$ cat src/rtl/pan_pkg.sv
// Shared types and helpers for the PAN ingest / Luhn front end.
package pan_pkg;

    typedef enum logic [1:0] {
        PAN_IDLE    = 2'd0,
        PAN_COLLECT = 2'd1,
        PAN_DONE    = 2'd2,
        PAN_HOLD    = 2'd3
    } pan_state_e;

    localparam int          PAN_MIN_LEN  = 12;
    localparam int          PAN_MAX_LEN  = 19;
    localparam logic [15:0] PREFIX_EMPTY = 16'hFFFF;

    // Luhn doubling with digit-sum folded in; non-BCD codes contribute nothing.
    function automatic logic [3:0] luhn_dbl(input logic [3:0] d);
        logic [3:0] r;
        case (d)
            4'd0:    r = 4'd0;
            4'd1:    r = 4'd2;
            4'd2:    r = 4'd4;
            4'd3:    r = 4'd6;
            4'd4:    r = 4'd8;
            4'd5:    r = 4'd1;
            4'd6:    r = 4'd3;
            4'd7:    r = 4'd5;
            4'd8:    r = 4'd7;
            4'd9:    r = 4'd9;
            default: r = 4'd0;
        endcase
        return r;
    endfunction

    function automatic logic [3:0] add_mod10(input logic [3:0] a, input logic [3:0] b);
        logic [4:0] s;
        s = {1'b0, a} + {1'b0, b};
        if (s >= 5'd10) begin
            s = s - 5'd10;
        end
        return s[3:0];
    endfunction

endpackage

$ cat src/rtl/pan_digit_ingest_luhn_accum.sv
// Dual-parity Luhn accumulator: one sum assumes even length, the other odd length.
module luhn_accum
    import pan_pkg::*;
(
    input  logic       clk,
    input  logic       rst,
    input  logic       clr,
    input  logic       en,
    input  logic [3:0] digit,
    input  logic       idx_odd,
    output logic [3:0] sum_e,
    output logic [3:0] sum_o,
    output logic       bcd_err
);

    logic [3:0] sum_e_q;
    logic [3:0] sum_o_q;
    logic [3:0] plain;
    logic [3:0] dbl;

    // Sums are presented including the beat currently offered, so the parent
    // can register a verdict on the same edge that accepts the final digit.
    always_comb begin
        plain   = (digit > 4'd9) ? 4'd0 : digit;
        dbl     = luhn_dbl(digit);
        sum_e   = sum_e_q;
        sum_o   = sum_o_q;
        bcd_err = 1'b0;
        if (clr) begin
            sum_e = 4'd0;
            sum_o = 4'd0;
        end else if (en) begin
            sum_e   = add_mod10(sum_e_q, idx_odd ? plain : dbl);
            sum_o   = add_mod10(sum_o_q, idx_odd ? dbl : plain);
            bcd_err = (digit > 4'd9);
        end
    end

    always_ff @(posedge clk) begin
        if (rst) begin
            sum_e_q <= 4'd0;
            sum_o_q <= 4'd0;
        end else begin
            sum_e_q <= sum_e;
            sum_o_q <= sum_o;
        end
    end

endmodule

$ cat src/rtl/pan_digit_ingest_luhn.sv
// PAN digit ingest: prefix capture, length tracking and incremental Luhn verdict.
module pan_digit_ingest_luhn
    import pan_pkg::*;
#(
    parameter int MIN_LEN = PAN_MIN_LEN,
    parameter int MAX_LEN = PAN_MAX_LEN
) (
    input  logic        clk,
    input  logic        rst,
    input  logic        start,
    input  logic        digit_valid,
    input  logic [3:0]  digit,
    input  logic        digit_last,
    output logic        digit_ready,
    output logic [15:0] prefix4_bcd,
    output logic        card_done,
    output logic        luhn_valid,
    output logic [4:0]  pan_len,
    output logic        err_bcd,
    output logic        err_len
);

    localparam logic [1:0] IDLE    = PAN_IDLE;
    localparam logic [1:0] COLLECT = PAN_COLLECT;
    localparam logic [1:0] DONE    = PAN_DONE;
    localparam logic [1:0] HOLD    = PAN_HOLD;

    logic [1:0] state;
    logic       accept;
    logic       in_range;
    logic [4:0] len_nxt;
    logic       err_bcd_nxt;
    logic       err_len_nxt;
    logic       too_short;
    logic       luhn_pass;
    logic [3:0] final_sum;
    logic [3:0] sum_e;
    logic [3:0] sum_o;
    logic       bcd_err;

    assign digit_ready = (state == COLLECT) && !start;
    assign accept      = digit_valid && digit_ready;
    assign in_range    = (pan_len < 5'(MAX_LEN));

    luhn_accum u_accum (
        .clk     (clk),
        .rst     (rst),
        .clr     (start),
        .en      (accept && in_range),
        .digit   (digit),
        .idx_odd (pan_len[0]),
        .sum_e   (sum_e),
        .sum_o   (sum_o),
        .bcd_err (bcd_err)
    );

    // Digits beyond MAX_LEN leave the sums alone and only raise err_len.
    always_comb begin
        len_nxt     = (accept && in_range) ? pan_len + 5'd1 : pan_len;
        err_bcd_nxt = err_bcd | bcd_err;
        err_len_nxt = err_len | (accept && !in_range);
        too_short   = (len_nxt < 5'(MIN_LEN));
        final_sum   = len_nxt[0] ? sum_o : sum_e;
        luhn_pass   = (final_sum == 4'd0) && !err_bcd_nxt && !err_len_nxt && !too_short;
    end

    always_ff @(posedge clk) begin
        if (rst) begin
            state       <= IDLE;
            prefix4_bcd <= PREFIX_EMPTY;
            card_done   <= 1'b0;
            luhn_valid  <= 1'b0;
            pan_len     <= 5'd0;
            err_bcd     <= 1'b0;
            err_len     <= 1'b0;
        end else if (start) begin
            state       <= COLLECT;
            prefix4_bcd <= PREFIX_EMPTY;
            card_done   <= 1'b0;
            luhn_valid  <= 1'b0;
            pan_len     <= 5'd0;
            err_bcd     <= 1'b0;
            err_len     <= 1'b0;
        end else begin
            card_done <= 1'b0;
            case (state)
                COLLECT: begin
                    if (accept) begin
                        if (pan_len < 5'd4) begin
                            prefix4_bcd[{pan_len[1:0], 2'b00} +: 4] <= digit;
                        end
                        pan_len <= len_nxt;
                        err_bcd <= err_bcd_nxt;
                        err_len <= err_len_nxt;
                        if (digit_last) begin
                            state      <= DONE;
                            card_done  <= 1'b1;
                            luhn_valid <= luhn_pass;
                            err_len    <= err_len_nxt | too_short;
                        end
                    end
                end
                DONE:    state <= HOLD;
                default: state <= state;
            endcase
        end
    end

endmodule
$ cat config.mk
export PLATFORM = ihp-sg13g2
export DESIGN_NAME = pan_digit_ingest_luhn
export DESIGN_NICKNAME = d
export VERILOG_FILES = /design/src/rtl/pan_pkg.sv /design/src/rtl/pan_digit_ingest_luhn_accum.sv /design/src/rtl/pan_digit_ingest_luhn.sv
export SDC_FILE = /design/constraint.sdc
export NUM_CORES = 1
export LEC_CHECK = 0
export BUFFER_PORTS_ARGS = -buffer_cell sg13g2_buf_1
export CAP_MARGIN = 20
export CORE_MARGIN = 30
export CORE_UTILIZATION = 45
export CTS_CLUSTER_DIAMETER = 60
export CTS_CLUSTER_SIZE = 5
export DETAILED_ROUTE_END_ITERATION = 10
export GPL_ROUTABILITY_DRIVEN = 0
export PLACE_DENSITY = 0.66
export SYNTH_ARGS = -nofsm -noshare
export SYNTH_HDL_FRONTEND = slang
export SYNTH_SLANG_ARGS = --single-unit
$ cat constraint.sdc
create_clock -name clk -period 2.2 [get_ports clk]
set_clock_uncertainty 0.1 [all_clocks]
set_input_delay 0.22 -clock clk [delete_from_list [all_inputs] [get_ports clk]]
set_output_delay 0.22 -clock clk [all_outputs]
set_load 0.01 [all_outputs]
# Word-level counts from Yosys, hierarchy flattened
# Memory sizes are Yosys's and may differ from the RTL's.
# Index checks and enable logic that the tools add are counted.
# totals
elab_cells,78
register_bits,35
output_inout_bits,26
n_memories,1
romBits,64
input_bits,9
# op_classes
shifts,2
n_eq_ne,6
magnitude_cmp,6
add_sub_neg,6
n_mux,20
reduce_logical,22
bitwise,5
# mem_list
name,depth,word_bits,read_ports,rd_ports_with_merged_regs,wr,line,rtl
(name not given),16,4,1,0,0,pan_pkg.sv:18,case (d)
# op_table
cell,n
4-bit 2-to-1 mux,10
16-bit bitwise mux,1
4-bit by 6-bit variable shift with 16-bit output (first input constant),1
4-bit by 6-bit variable part select with 16-bit output,1
3-bit AND reduction,4
4-bit by 4-bit adder with 5-bit output,2
5-bit by 4-bit >= comparator with 1-bit output (second input constant),2
4-bit subtractor (second input constant),2
1-bit logical AND,7
3-bit != test (second input constant),2
4-bit negation with 6-bit output,1
5-bit by 1-bit adder with 5-bit output (second input constant),1
1-bit logical NOT,5
5-bit by 3-bit less-than comparator with 1-bit output (second input constant),1
5-bit by 4-bit less-than comparator with 1-bit output (second input constant),1
5-bit less-than comparator (second input constant),1
1-bit 2-to-1 mux,5
5-bit 2-to-1 mux,1
4-bit > comparator (second input constant),1
4-bit logical NOT,1
2-bit 2-to-1 mux,2
2-bit != test (second input constant),2
2-bit one-hot mux with 2 select lines,1
4-bit OR reduction,1
other kinds (8),11

# Depth between registers and ports, before layout
# Gate-level depths: netlist of the first run.
# logic_depth
ltp_word,13
ltp_mapped,15

# Modules after synthesis
# From an unflattened synthesis of the first run, not the netlist that was laid out.
# hier_totals
cells_unflattened,395
hier_area_um2,5468.1
# by_module_without_submodules
module,cells_each,seq_area_each_um2,n_inst,area_each_um2
luhn_accum,266,391.9,1,3038.7
pan_digit_ingest_luhn,129,1322.7,1,2429.4

# Worst setup path after synthesis of the first run
# Ideal clock, no wire load.
# synth_path
path_kind,input-to-reg
from,input port digit[3]
to,register luhn_valid
setup_time_ns,0.127
path_slack_ns,0.238
t_arrival_ns,1.735
required_time_ns,1.973
path_buffers,4
stages,14
path_cell_list,buf_16 -> buf_16 -> mux2_2 -> a221oi_1 -> buf_2 -> nor2_1 -> a221oi_1 -> or3_1 -> buf_4 -> a21oi_2 -> or4_1 -> nor3_1 -> a221oi_1 -> o21ai_1
# synth_via
elab_chain_len,13
elab_cells_between_ends,26
# synth_rtl
element,line,rtl
"start, declared",pan_digit_ingest_luhn.sv:12,"input logic [3:0] digit,"
4-bit > comparator,"pan_digit_ingest_luhn_accum.sv:24, pan_digit_ingest_luhn_accum.sv:35",
4-bit 2-to-1 mux,pan_digit_ingest_luhn_accum.sv:24,plain = (digit > 4'd9) ? 4'd0 : digit;
"4-bit 2-to-1 mux, on equally long branches","pan_digit_ingest_luhn_accum.sv:33, pan_digit_ingest_luhn_accum.sv:34",
4-bit by 4-bit adder with 5-bit output,pan_pkg.sv:36,"s = {1'b0, a} + {1'b0, b};"
4-bit subtractor / 5-bit by 4-bit >= comparator with 1-bit output (equally long branches),"pan_pkg.sv:38, pan_pkg.sv:37",
4-bit 2-to-1 mux,pan_pkg.sv:37,if (s >= 5'd10) begin
4-bit 2-to-1 mux,pan_digit_ingest_luhn_accum.sv:32,end else if (en) begin
4-bit 2-to-1 mux,pan_digit_ingest_luhn_accum.sv:29,if (clr) begin
4-bit 2-to-1 mux,pan_digit_ingest_luhn.sv:63,final_sum = len_nxt[0] ? sum_o : sum_e;
4-bit logical NOT,pan_digit_ingest_luhn.sv:64,luhn_pass = (final_sum == 4'd0) && !err_bcd_nxt && !err_len_nxt && !too_short;
1-bit logical AND (*) (3 in series),pan_digit_ingest_luhn.sv:64,
"end signal, assigned",pan_digit_ingest_luhn.sv:98,luhn_valid <= luhn_pass;
"end, declared",pan_digit_ingest_luhn.sv:17,"output logic luhn_valid,"
# Every way passes the cells marked *; elsewhere a longest branch is shown, timed or not.
# A chain may end at the register's enable or synchronous reset.

# Final worst setup path of the first run
# layout_path
from,register pan_len[0]
to,register luhn_valid
# layout_via
elab_chain_len,11
elab_cells_between_ends,33
# layout_rtl
element,line,rtl
"start, declared",pan_digit_ingest_luhn.sv:18,"output logic [4:0] pan_len,"
"start signal, assigned",pan_digit_ingest_luhn.sv:92,pan_len <= len_nxt;
"4-bit 2-to-1 mux, on equally long branches","pan_digit_ingest_luhn_accum.sv:33, pan_digit_ingest_luhn_accum.sv:34",
4-bit by 4-bit adder with 5-bit output,pan_pkg.sv:36,
4-bit subtractor / 5-bit by 4-bit >= comparator with 1-bit output (equally long branches),"pan_pkg.sv:38, pan_pkg.sv:37",
4-bit 2-to-1 mux,pan_pkg.sv:37,
4-bit 2-to-1 mux,pan_digit_ingest_luhn_accum.sv:32,
4-bit 2-to-1 mux,pan_digit_ingest_luhn_accum.sv:29,
4-bit 2-to-1 mux,pan_digit_ingest_luhn.sv:63,
4-bit logical NOT,pan_digit_ingest_luhn.sv:64,
1-bit logical AND (2 in series),pan_digit_ingest_luhn.sv:64,
1-bit logical AND (*),pan_digit_ingest_luhn.sv:64,
# Marks and branches as above.

==> results.yml, run 1 <==
floorplan:
  die_y_microns: 171.9
  dieArea_sq_um: 29540
  core_area_sq_um: 12210
  pin_count: 35
  initial_utilization_pct: 46.14
  rows: 29
  die_width_microns: 171.9
  n_tap_cell: 0
power:
  powerDensity_nw_per_um2: 214.1
  peakVddDrop_mv: 5.194
  leakage_nw: 394.5
cells_and_area:
  finalNonFillerCells: 520
  final_cell_mix: "buf_1, nand2_1, nor2_1, o21ai_1, tiehi"
  areaGrowthSynthToFinish_pct: 9.729
  nets: 526
  num_antenna_cells: 0
  final_common_cell: "buf_1"
  drive_gt1_share_pct: 8.077
  design_area_sq_um: 6180
  fillCellCount: 763
global_routing:
  antenna_found_initial: 0
  grt_usage_pct: 5.510
  overflow: 0
  grt_pass1_wl_microns: 18540
  grt_pass1_vias: 3044
  grt_max_degree: 9
sta:
  setup_violations: 0
  max_freq_ghz: 0.4879
  slew_headroom_pct: 83.32
  finalMaxSlewViolations: 0
  fin_crit_ps: 2049
  worstMarginPinSlew_ps: 418.2
  rsz0062_at_grt: "no"
  fin_setup_tns_ps: 0
  hold_ws_ps: 141.4
  post-route-period-util_pct: 93.16
  hold_viol_final: 0
  drv_fanout: 0
run_status:
  run_status: "complete, no violations"
worst_setup_path:
  critPathLaunchType: "flip-flop"
  slowest_stage: "dfrbpq_2"
  crit_type: "reg2reg"
  crit_path_end_kind: "flip-flop"
  r2r_cells: 13
  cp.required_ps: 2200
  path_common_cell: "a221oi_1"
  crit_path_max_incr_delay_ps: 250
  cp_cell_sequence: "nand2b_1 -> and3_1 -> buf_1 -> a21oi_2 -> nor2_1 -> a221oi_1 -> or3_1 -> buf_2 -> nand2_2 -> xnor2_1 -> nor4_1 -> a221oi_1 -> o21ai_1"
  r2r_start: "pan_len[0]$_SDFFE_PP0P_"
  r2r_slack_ps: 150
  critPathArrivalTime_ps: 2050
  worst_r2r_endpoint: "luhn_valid$_SDFFE_PP0P_"
  cp_max_fo: 8
worst_hold_path:
  min_to: "state[0]$_SDFFE_PP0P_"
  holdPathStages: 3
  hp-class: "in2reg"
  min_from: "start"
placement:
  placedCellCount: 504
  placed_area_sq_um: 6000
  io_buffers: 34
  dp_hpwl_microns: 9682
logic_synthesis:
  netlist_area_sq_um: 5632
  synth_ff_type: "dfrbpq_1"
  ys_ff_latch: 35
  netlist-cell-type-count: 42
  syn_inst: 418
  seq_area_frac_synth_pct: 30.45
  syn_area_per_cell_sq_um: 13.47
  yosys_warnings: 1
clock_tree:
  clockBufferDepth: 2
  cts_sinks: 35
  cts_tree: "built"
  htreeDepth: 3
  cts.clk_slew.worst_paths_ps: 50
  cts-buffers-inserted: 9
  cts_root_buf: "buf_4"
  clk_latency_ps: 230
flow_run:
  drv_cap: 0
drt:
  vias_per_cell: 5.931
  drt-total-wl_microns: 11920
  via_count: 3084
  firstDrtPassIters: 4
  ant_nets: 0
  drtIter0Drc: 148
  wire_per_inst_microns: 22.93
  drc: 0
Yosys cell counts, types with 3 or more instances:
cell type | instances | share of area (%)
a21o_1 | 9 | 2.0
a21oi_1 | 30 | 4.8
a21oi_2 | 5 | 1.3
a221oi_1 | 14 | 3.6
a22oi_1 | 5 | 0.96
and2_1 | 10 | 1.6
and3_1 | 3 | 0.68
buf_1 | 17 | 2.2
buf_16 | 4 | 3.2
buf_2 | 6 | 0.97
buf_4 | 6 | 1.5
buf_8 | 4 | 1.7
dfrbpq_1 | 35 | 30
inv_1 | 17 | 1.6
mux2_1 | 3 | 0.97
mux2_2 | 3 | 1.1
nand2_1 | 48 | 6.2
nand2b_1 | 22 | 3.5
nand3_1 | 26 | 4.2
nand3b_1 | 5 | 1.1
nand4_1 | 6 | 1.2
nor2_1 | 35 | 4.5
nor2_2 | 4 | 0.77
nor2b_1 | 3 | 0.48
nor3_1 | 16 | 2.6
nor4_1 | 6 | 1.2
nor4_2 | 3 | 1.2
o21ai_1 | 35 | 5.6
or2_1 | 5 | 0.81
or3_1 | 5 | 1.1
or4_1 | 6 | 1.5
xnor2_1 | 8 | 2.1
power breakdown:
group | switching, mW | internal (mW)
clock network | 0.165 | 0.157
logic | 0.108 | 0.0646
registers | 0.00383 | 0.824
per-stage QoR:
| stage | utilization, % | worst slack (ps) | total power, mW |
|---|---|---|---|
| after floorplan | - | 237.8 | 0.9807 |
| after global placement | 49.15 | -16.16 | 1.003 |
| after detailed placement | 49.15 | -63.87 | 1.005 |
| after CTS | 50.45 | 28.06 | 1.329 |
| after global routing | 50.62 | 22.63 | 1.378 |
| final | 50.62 | 150.5 | 1.323 |
cells by family (layout without fill, tap and decap cells):
group	after synthesis	after routing	share of synthesized area, %
AOI/OAI and AO/OA	98	98	18.36
xor gates and xnor gates	10	10	2.577
buffers and inverters	56	124	11.57
DFF	35	35	30.45
muxes	6	6	2.030
other	1	35	0.1289
and+or+nand+nor	212	212	34.89
area by class of cell:
type / count / area [sq um] / share of cell area, %
timing repair buffer: 91 / 678.6 / 10.98
multi-input combinational: 326 / 3262 / 52.79
clock buffer: 9 / 130.6 / 2.114
tie: 35 / 254.0 / 4.110
sequential: 35 / 1716 / 27.77
inverter: 19 / 110.7 / 1.791
clock inverter: 5 / 27.22 / 0.4404
state kept, by name, indices dropped and copies added (netlist names):
name	count
card_done	1
u_accum.sum_o_q	4
err_bcd	1
u_accum.sum_e_q	4
luhn_valid	1
prefix4_bcd	16
err_len	1
pan_len	5
state	2
worst max path at each step:
stage                       startpoint                 endpoint  slack, ps  cells after the start
5_1_grt        pan_len[0]$_SDFFE_PP0P_  luhn_valid$_SDFFE_PP0P_         20                     12
4_1_cts        pan_len[0]$_SDFFE_PP0P_  luhn_valid$_SDFFE_PP0P_         30                     12
2_1_floorplan                 digit[3]  luhn_valid$_SDFFE_PP0P_        240                     14
3_3_place_gp                  digit[3]  luhn_valid$_SDFFE_PP0P_        -20                     13
3_5_place_dp                  digit[3]  luhn_valid$_SDFFE_PP0P_        -60                     13
6_report       pan_len[0]$_SDFFE_PP0P_  luhn_valid$_SDFFE_PP0P_        150                     13
per-layer routing:
| metal | share of wire [%] | routed length, microns | vias up | track usage [%] |
|---|---|---|---|---|
| Metal4 | 3.7 | 436 | 0 | 0.07691 |
| Metal2 | 52 | 6223 | 1338 | 13.35 |
| Metal5 | 0 | 0 | - | 0 |
| Metal3 | 44 | 5263 | 96 | 9.073 |
| Metal1 | - | - | 1650 | - |
timing repair:
| action | in CTS | in global routing |
|---|---|---|
| endpoints found under the setup margin | 0 | 3 |
| gates resized for setup | 0 | 3 |
| setup buffers | 0 | 2 |
| hold buffers | 0 | 0 |
critical path, delay by kind of cell, from the launching register on:
kind / cells / cell delay (ps)
buffers and inverters: 2 / 210
AND/OR/NAND/NOR: 6 / 740
AO/OA/AOI/OAI: 4 / 480
XOR/XNOR: 1 / 130
flip-flops: 1 / 250
(Power assumes the default switching activity.)
==> run 2, diff against run 1 <==
- CORE_UTILIZATION: 45 -> 55
- PLACE_DENSITY: 0.66 -> 0.78
==> results.yml, run 2 (same netlist as run 1, synthesis figures left out) <==
cells_and_area:
  final_common_cell: "buf_1"
  num_antenna_cells: 0
  final_cell_mix: "buf_1, nand2_1"
  largestRegisters: "prefix4_bcd x16, pan_len x5"
  areaGrowthSynthToFinish_pct: 9.117
  finalNonFillerCells: 517
  nets: 523
  final_core_util_pct: 62.03
  drive_gt1_share_pct: 7.544
  largest_reg_flops: 16
  top_register: "prefix4_bcd"
  fillCellCount: 575
clock_tree:
  cts_tree: "built"
  clockBufferDepth: 2
  cts_sinks: 35
  clk_latency_ps: 220
  cts_hold_buffers: 0
  cts.clk_slew.worst_paths_ps: 40
  cts_root_buf: "buf_4"
  cts-buffers-inserted: 9
  htreeDepth: 3
drt:
  drc: 0
  firstDrtPassIters: 4
  drt-total-wl_microns: 11520
  drtIter0Drc: 252
  wl_metal2_microns: 5703
  vias_per_cell: 6.184
  dr_wl_metal4_microns: 593
  wire_per_inst_microns: 22.28
  via_count: 3197
  ant_nets: 0
  wl_metal3_microns: 5187
worst_hold_path:
  holdPathStages: 2
  min_from: "rst"
  min_to: "u_accum.sum_o_q[3]$_SDFF_PP0_"
  hp-class: "in2reg"
placement:
  dp_hpwl_microns: 9300
  io_buffers: 34
  placedCellCount: 503
  pre_cts_ws_ps: -7.848
worst_setup_path:
  crit_type: "reg2reg"
  r2r_start: "pan_len[0]$_SDFFE_PP0P_"
  cp_max_fo: 7
  critPathLaunchType: "flip-flop"
  crit_path_end_kind: "flip-flop"
  worst_r2r_endpoint: "luhn_valid$_SDFFE_PP0P_"
  critPathArrivalTime_ps: 2080
  cp.required_ps: 2190
  r2r_cells: 12
  r2r_slack_ps: 110
flow_run:
  drv_cap: 0
floorplan:
  n_tap_cell: 0
  rows: 26
  dieArea_sq_um: 25980
  core_area_sq_um: 9907
  die_y_microns: 161.2
  initial_utilization_pct: 56.85
  pin_count: 35
  die_width_microns: 161.2
sta:
  finalMaxSlewViolations: 0
  post-route-period-util_pct: 95.06
  fin_ws_ps: 108.7
  fin_setup_tns_ps: 0
  worstMarginPinSlew_ps: 447.9
  setup_violations: 0
  rsz0062_at_grt: "no"
  hold_viol_final: 0
  max_freq_ghz: 0.4782
  slew_headroom_pct: 82.14
  drv_fanout: 0
  fin_crit_ps: 2091
  hold_ws_ps: 87.55
global_routing:
  grt_usage_pct: 5.941
  grt_max_degree: 9
  antenna_found_initial: 0
  grt_pass1_wl_microns: 18150
  grt_pass1_vias: 3159
  overflow: 0
power:
  peakVddDrop_mv: 2.079
  leakage_nw: 252.2
  powerDensity_nw_per_um2: 214.5
run_status:
  run_status: "complete, no violations"
-- run 2: report_power, final --
part           total, mW  switching, mW  internal (mW)
clock              0.319          0.162          0.157
combinational      0.172          0.108         0.0631
sequential         0.828        0.00379          0.824
total               1.32          0.274           1.04
-- run 2: how the worst max path moves through the flow --
stage / from / endpoint / slack [ps] / depth (start not counted)
floorplan: digit[3] / luhn_valid$_SDFFE_PP0P_ / 240 / 14
global placement: digit[0] / luhn_valid$_SDFFE_PP0P_ / 50 / 13
detailed placement: digit[1] / luhn_valid$_SDFFE_PP0P_ / -8 / 13
CTS: pan_len[0]$_SDFFE_PP0P_ / luhn_valid$_SDFFE_PP0P_ / 130 / 11
global route: pan_len[0]$_SDFFE_PP0P_ / luhn_valid$_SDFFE_PP0P_ / 20 / 12
finish: pan_len[0]$_SDFFE_PP0P_ / luhn_valid$_SDFFE_PP0P_ / 110 / 12
-- run 2: per-layer routing --
layer	part of all wire (%)	global-route usage (%)	up-vias
Metal3	45	9.551	116
Metal2	50	14.60	1438
Metal5	0.30	0	-
Metal4	5.1	0.1903	4
Metal1	-	-	1639
-- run 2: what timing repair did --
item,4_1_cts,5_1_grt
gates resized for setup,0,1
setup buffers,0,0
endpoints found under the setup margin,0,1
-- run 2: cell type report --
type	instances	area, sq um	area share [%]
Multi-Input combinational cell	326	3259	53.03
Sequential cell	35	1715	27.90
Timing Repair Buffer	88	649.6	10.57
Tie cell	35	254.0	4.133
Clock buffer	9	130.6	2.126
Inverter	19	110.7	1.801
Clock inverter	5	27.22	0.4429
-- run 2: critical path: stages, from the launching register on --
cell and delay, ps:
dfrbpq_1 290, nor2_2 110, o21ai_1 130, buf_1 160, a21oi_2 110, nor3_2 130
or4_1 130, and4_2 220, nand2_2 60, xnor2_1 130, nor4_1 170, a221oi_1 90
o21ai_1 110
-- run 2: stage by stage --
step | power, mW | cell area (sq um)
after floorplan | 0.9807 | 5879
after global placement | 1.000 | 5986
after detailed placement | 1.004 | 5986
after CTS | 1.325 | 6144
after global routing | 1.373 | 6145
final | 1.318 | 6145
==> run 3, diff against run 2 <==
- BUFFER_PORTS_ARGS: -buffer_cell sg13g2_buf_1 -> unset
- DONT_BUFFER_PORTS: unset -> 1
- PLACE_DENSITY: 0.78 -> 0.74
==> results.yml, run 3 (same netlist as run 1, synthesis figures left out) <==
sta:
  drv_fanout: 0
  fin_crit_ps: 2035
  hold_viol_final: 0
  max_freq_ghz: 0.4914
  rsz0062_at_grt: "no"
  post-route-period-util_pct: 92.50
  fin_setup_tns_ps: 0
  worstMarginPinSlew_ps: 402.7
  setup_violations: 0
  hold_ws_ps: 23.80
  finalMaxSlewViolations: 0
  slew_headroom_pct: 83.94
drt:
  vias_per_cell: 6.484
  firstDrtPassIters: 5
  wire_per_inst_microns: 23.94
  wl_metal3_microns: 4597
  drc: 0
  ant_nets: 0
  drtIter0Drc: 175
  dr_wl_metal4_microns: 584
  drt-total-wl_microns: 11080
  wl_metal2_microns: 5881
  top_layer_used: "Metal5"
  via_count: 3002
worst_hold_path:
  holdPathStages: 2
  hp-class: "in2reg"
floorplan:
  core_area_sq_um: 9907
  rows: 26
  die_width_microns: 161.2
  die_y_microns: 161.2
  pin_count: 35
  initial_utilization_pct: 56.85
  dieArea_sq_um: 25980
  n_tap_cell: 0
global_routing:
  grt_max_degree: 17
  grt_usage_pct: 5.691
  antenna_found_initial: 0
  grt_pass1_vias: 2757
  grt_pass1_wl_microns: 17310
  overflow: 0
cells_and_area:
  final-seq-area_sq_um: 1716
  num_antenna_cells: 0
  final_cell_mix: "nand2_1, nor2_1, o21ai_1, tiehi, dfrbpq_1"
  largestRegisters: "prefix4_bcd x16, pan_len x5"
  drive_gt1_share_pct: 8.207
  final_common_cell: "nand2_1"
  nets: 469
  areaGrowthSynthToFinish_pct: 2.384
  largest_reg_flops: 16
  design_area_sq_um: 5766
  finalNonFillerCells: 463
  top_register: "prefix4_bcd"
  multiInputGateArea_sq_um: 3259
  fillCellCount: 563
power:
  peakVddDrop_mv: 4.426
  leakage_nw: 276.7
  powerDensity_nw_per_um2: 223.5
  power_mw: 1.288
clock_tree:
  cts.clk_slew.worst_paths_ps: 50
  cts_sinks: 35
  htreeDepth: 3
  clockBufferDepth: 2
  cts_tree: "built"
  clk_latency_ps: 230
  cts-buffers-inserted: 9
  cts_root_buf: "buf_4"
worst_setup_path:
  slowest_stage: "a221oi_1"
  crit_path_max_incr_delay_ps: 330
  cp.required_ps: 2200
  crit_family: "simple AND/OR/NAND/NOR gates"
  path_depth: 11
  crit_buf_inv: 0
  cp_max_fo: 7
  crit_type: "reg2reg"
  r2r_cells: 11
  critPathLaunchType: "flip-flop"
  cp_cell_sequence: "nand2b_1 -> and3_1 -> a221oi_1 -> nor2_1 -> o21ai_1 -> and4_2 -> nand2_2 -> xnor2_1 -> nor4_1 -> a221oi_1 -> o21ai_1"
  crit_path_end_kind: "flip-flop"
  critPathArrivalTime_ps: 2040
placement:
  placed_area_sq_um: 5536
  dp_hpwl_microns: 8859
  io_buffers: 0
  placedCellCount: 442
flow_run:
  drv_cap: 0
run_status:
  run_status: "complete, no violations"
[run 3: cell types whose count changed in the layout (fill, tap and decap cells not counted)]
cell	delta
buf_4	+1
buf_2	-3
buf_1	-53
dfrbpq_1	-1
dlygate4sd3_1	+1
dfrbpq_2	+1
[run 3: power breakdown]
group          switching, mW  internal, mW
Sequential           0.00423         0.824
Combinational         0.0902        0.0551
Clock                  0.158         0.157
Total                  0.252          1.04
[run 3: per-stage QoR]
step                      util, %  setup slack [ps]
final                       58.21             165.0
after CTS                   57.64             69.28
after detailed placement    55.88             100.9
after global routing        58.21             48.82
after floorplan                 -             237.8
after global placement      55.88             147.3
[run 3: timing repair]
| item | in CTS | in global routing |
|---|---|---|
| resized for setup | 0 | 5 |
| hold endpoints to repair | 8 | 0 |
| setup buffers | 0 | 6 |
| hold buffers | 1 | 0 |
| setup endpoints to repair | 0 | 2 |
[run 3: path summary, 6_finish.rpt]
kind | slack (ps) | to | startpoint
worst max register to register | 170 | luhn_valid$_SDFFE_PP0P_ | pan_len[0]$_SDFFE_PP0P_
worst min register to register | 220 | state[1]$_SDFFE_PP0P_ | state[1]$_SDFFE_PP0P_
worst max-delay path | 170 | luhn_valid$_SDFFE_PP0P_ | pan_len[0]$_SDFFE_PP0P_
worst min-delay path | 20 | prefix4_bcd[0]$_SDFFE_PP1P_ | digit[0]
[run 3: area by class of cell]
type	instances	area share (%)
inverter	19	1.919
timing repair buffer	34	4.657
clock inverter	5	0.4720
clock buffer	9	2.266
tie	35	4.405
sequential	35	29.77
multi-input combinational	326	56.51
[run 3: per-layer routing]
metal	GRT usage, %	vias up
Metal1	-	1535
Metal2	15.14	1348
Metal3	8.399	115
Metal4	0	4
Metal5	0	-
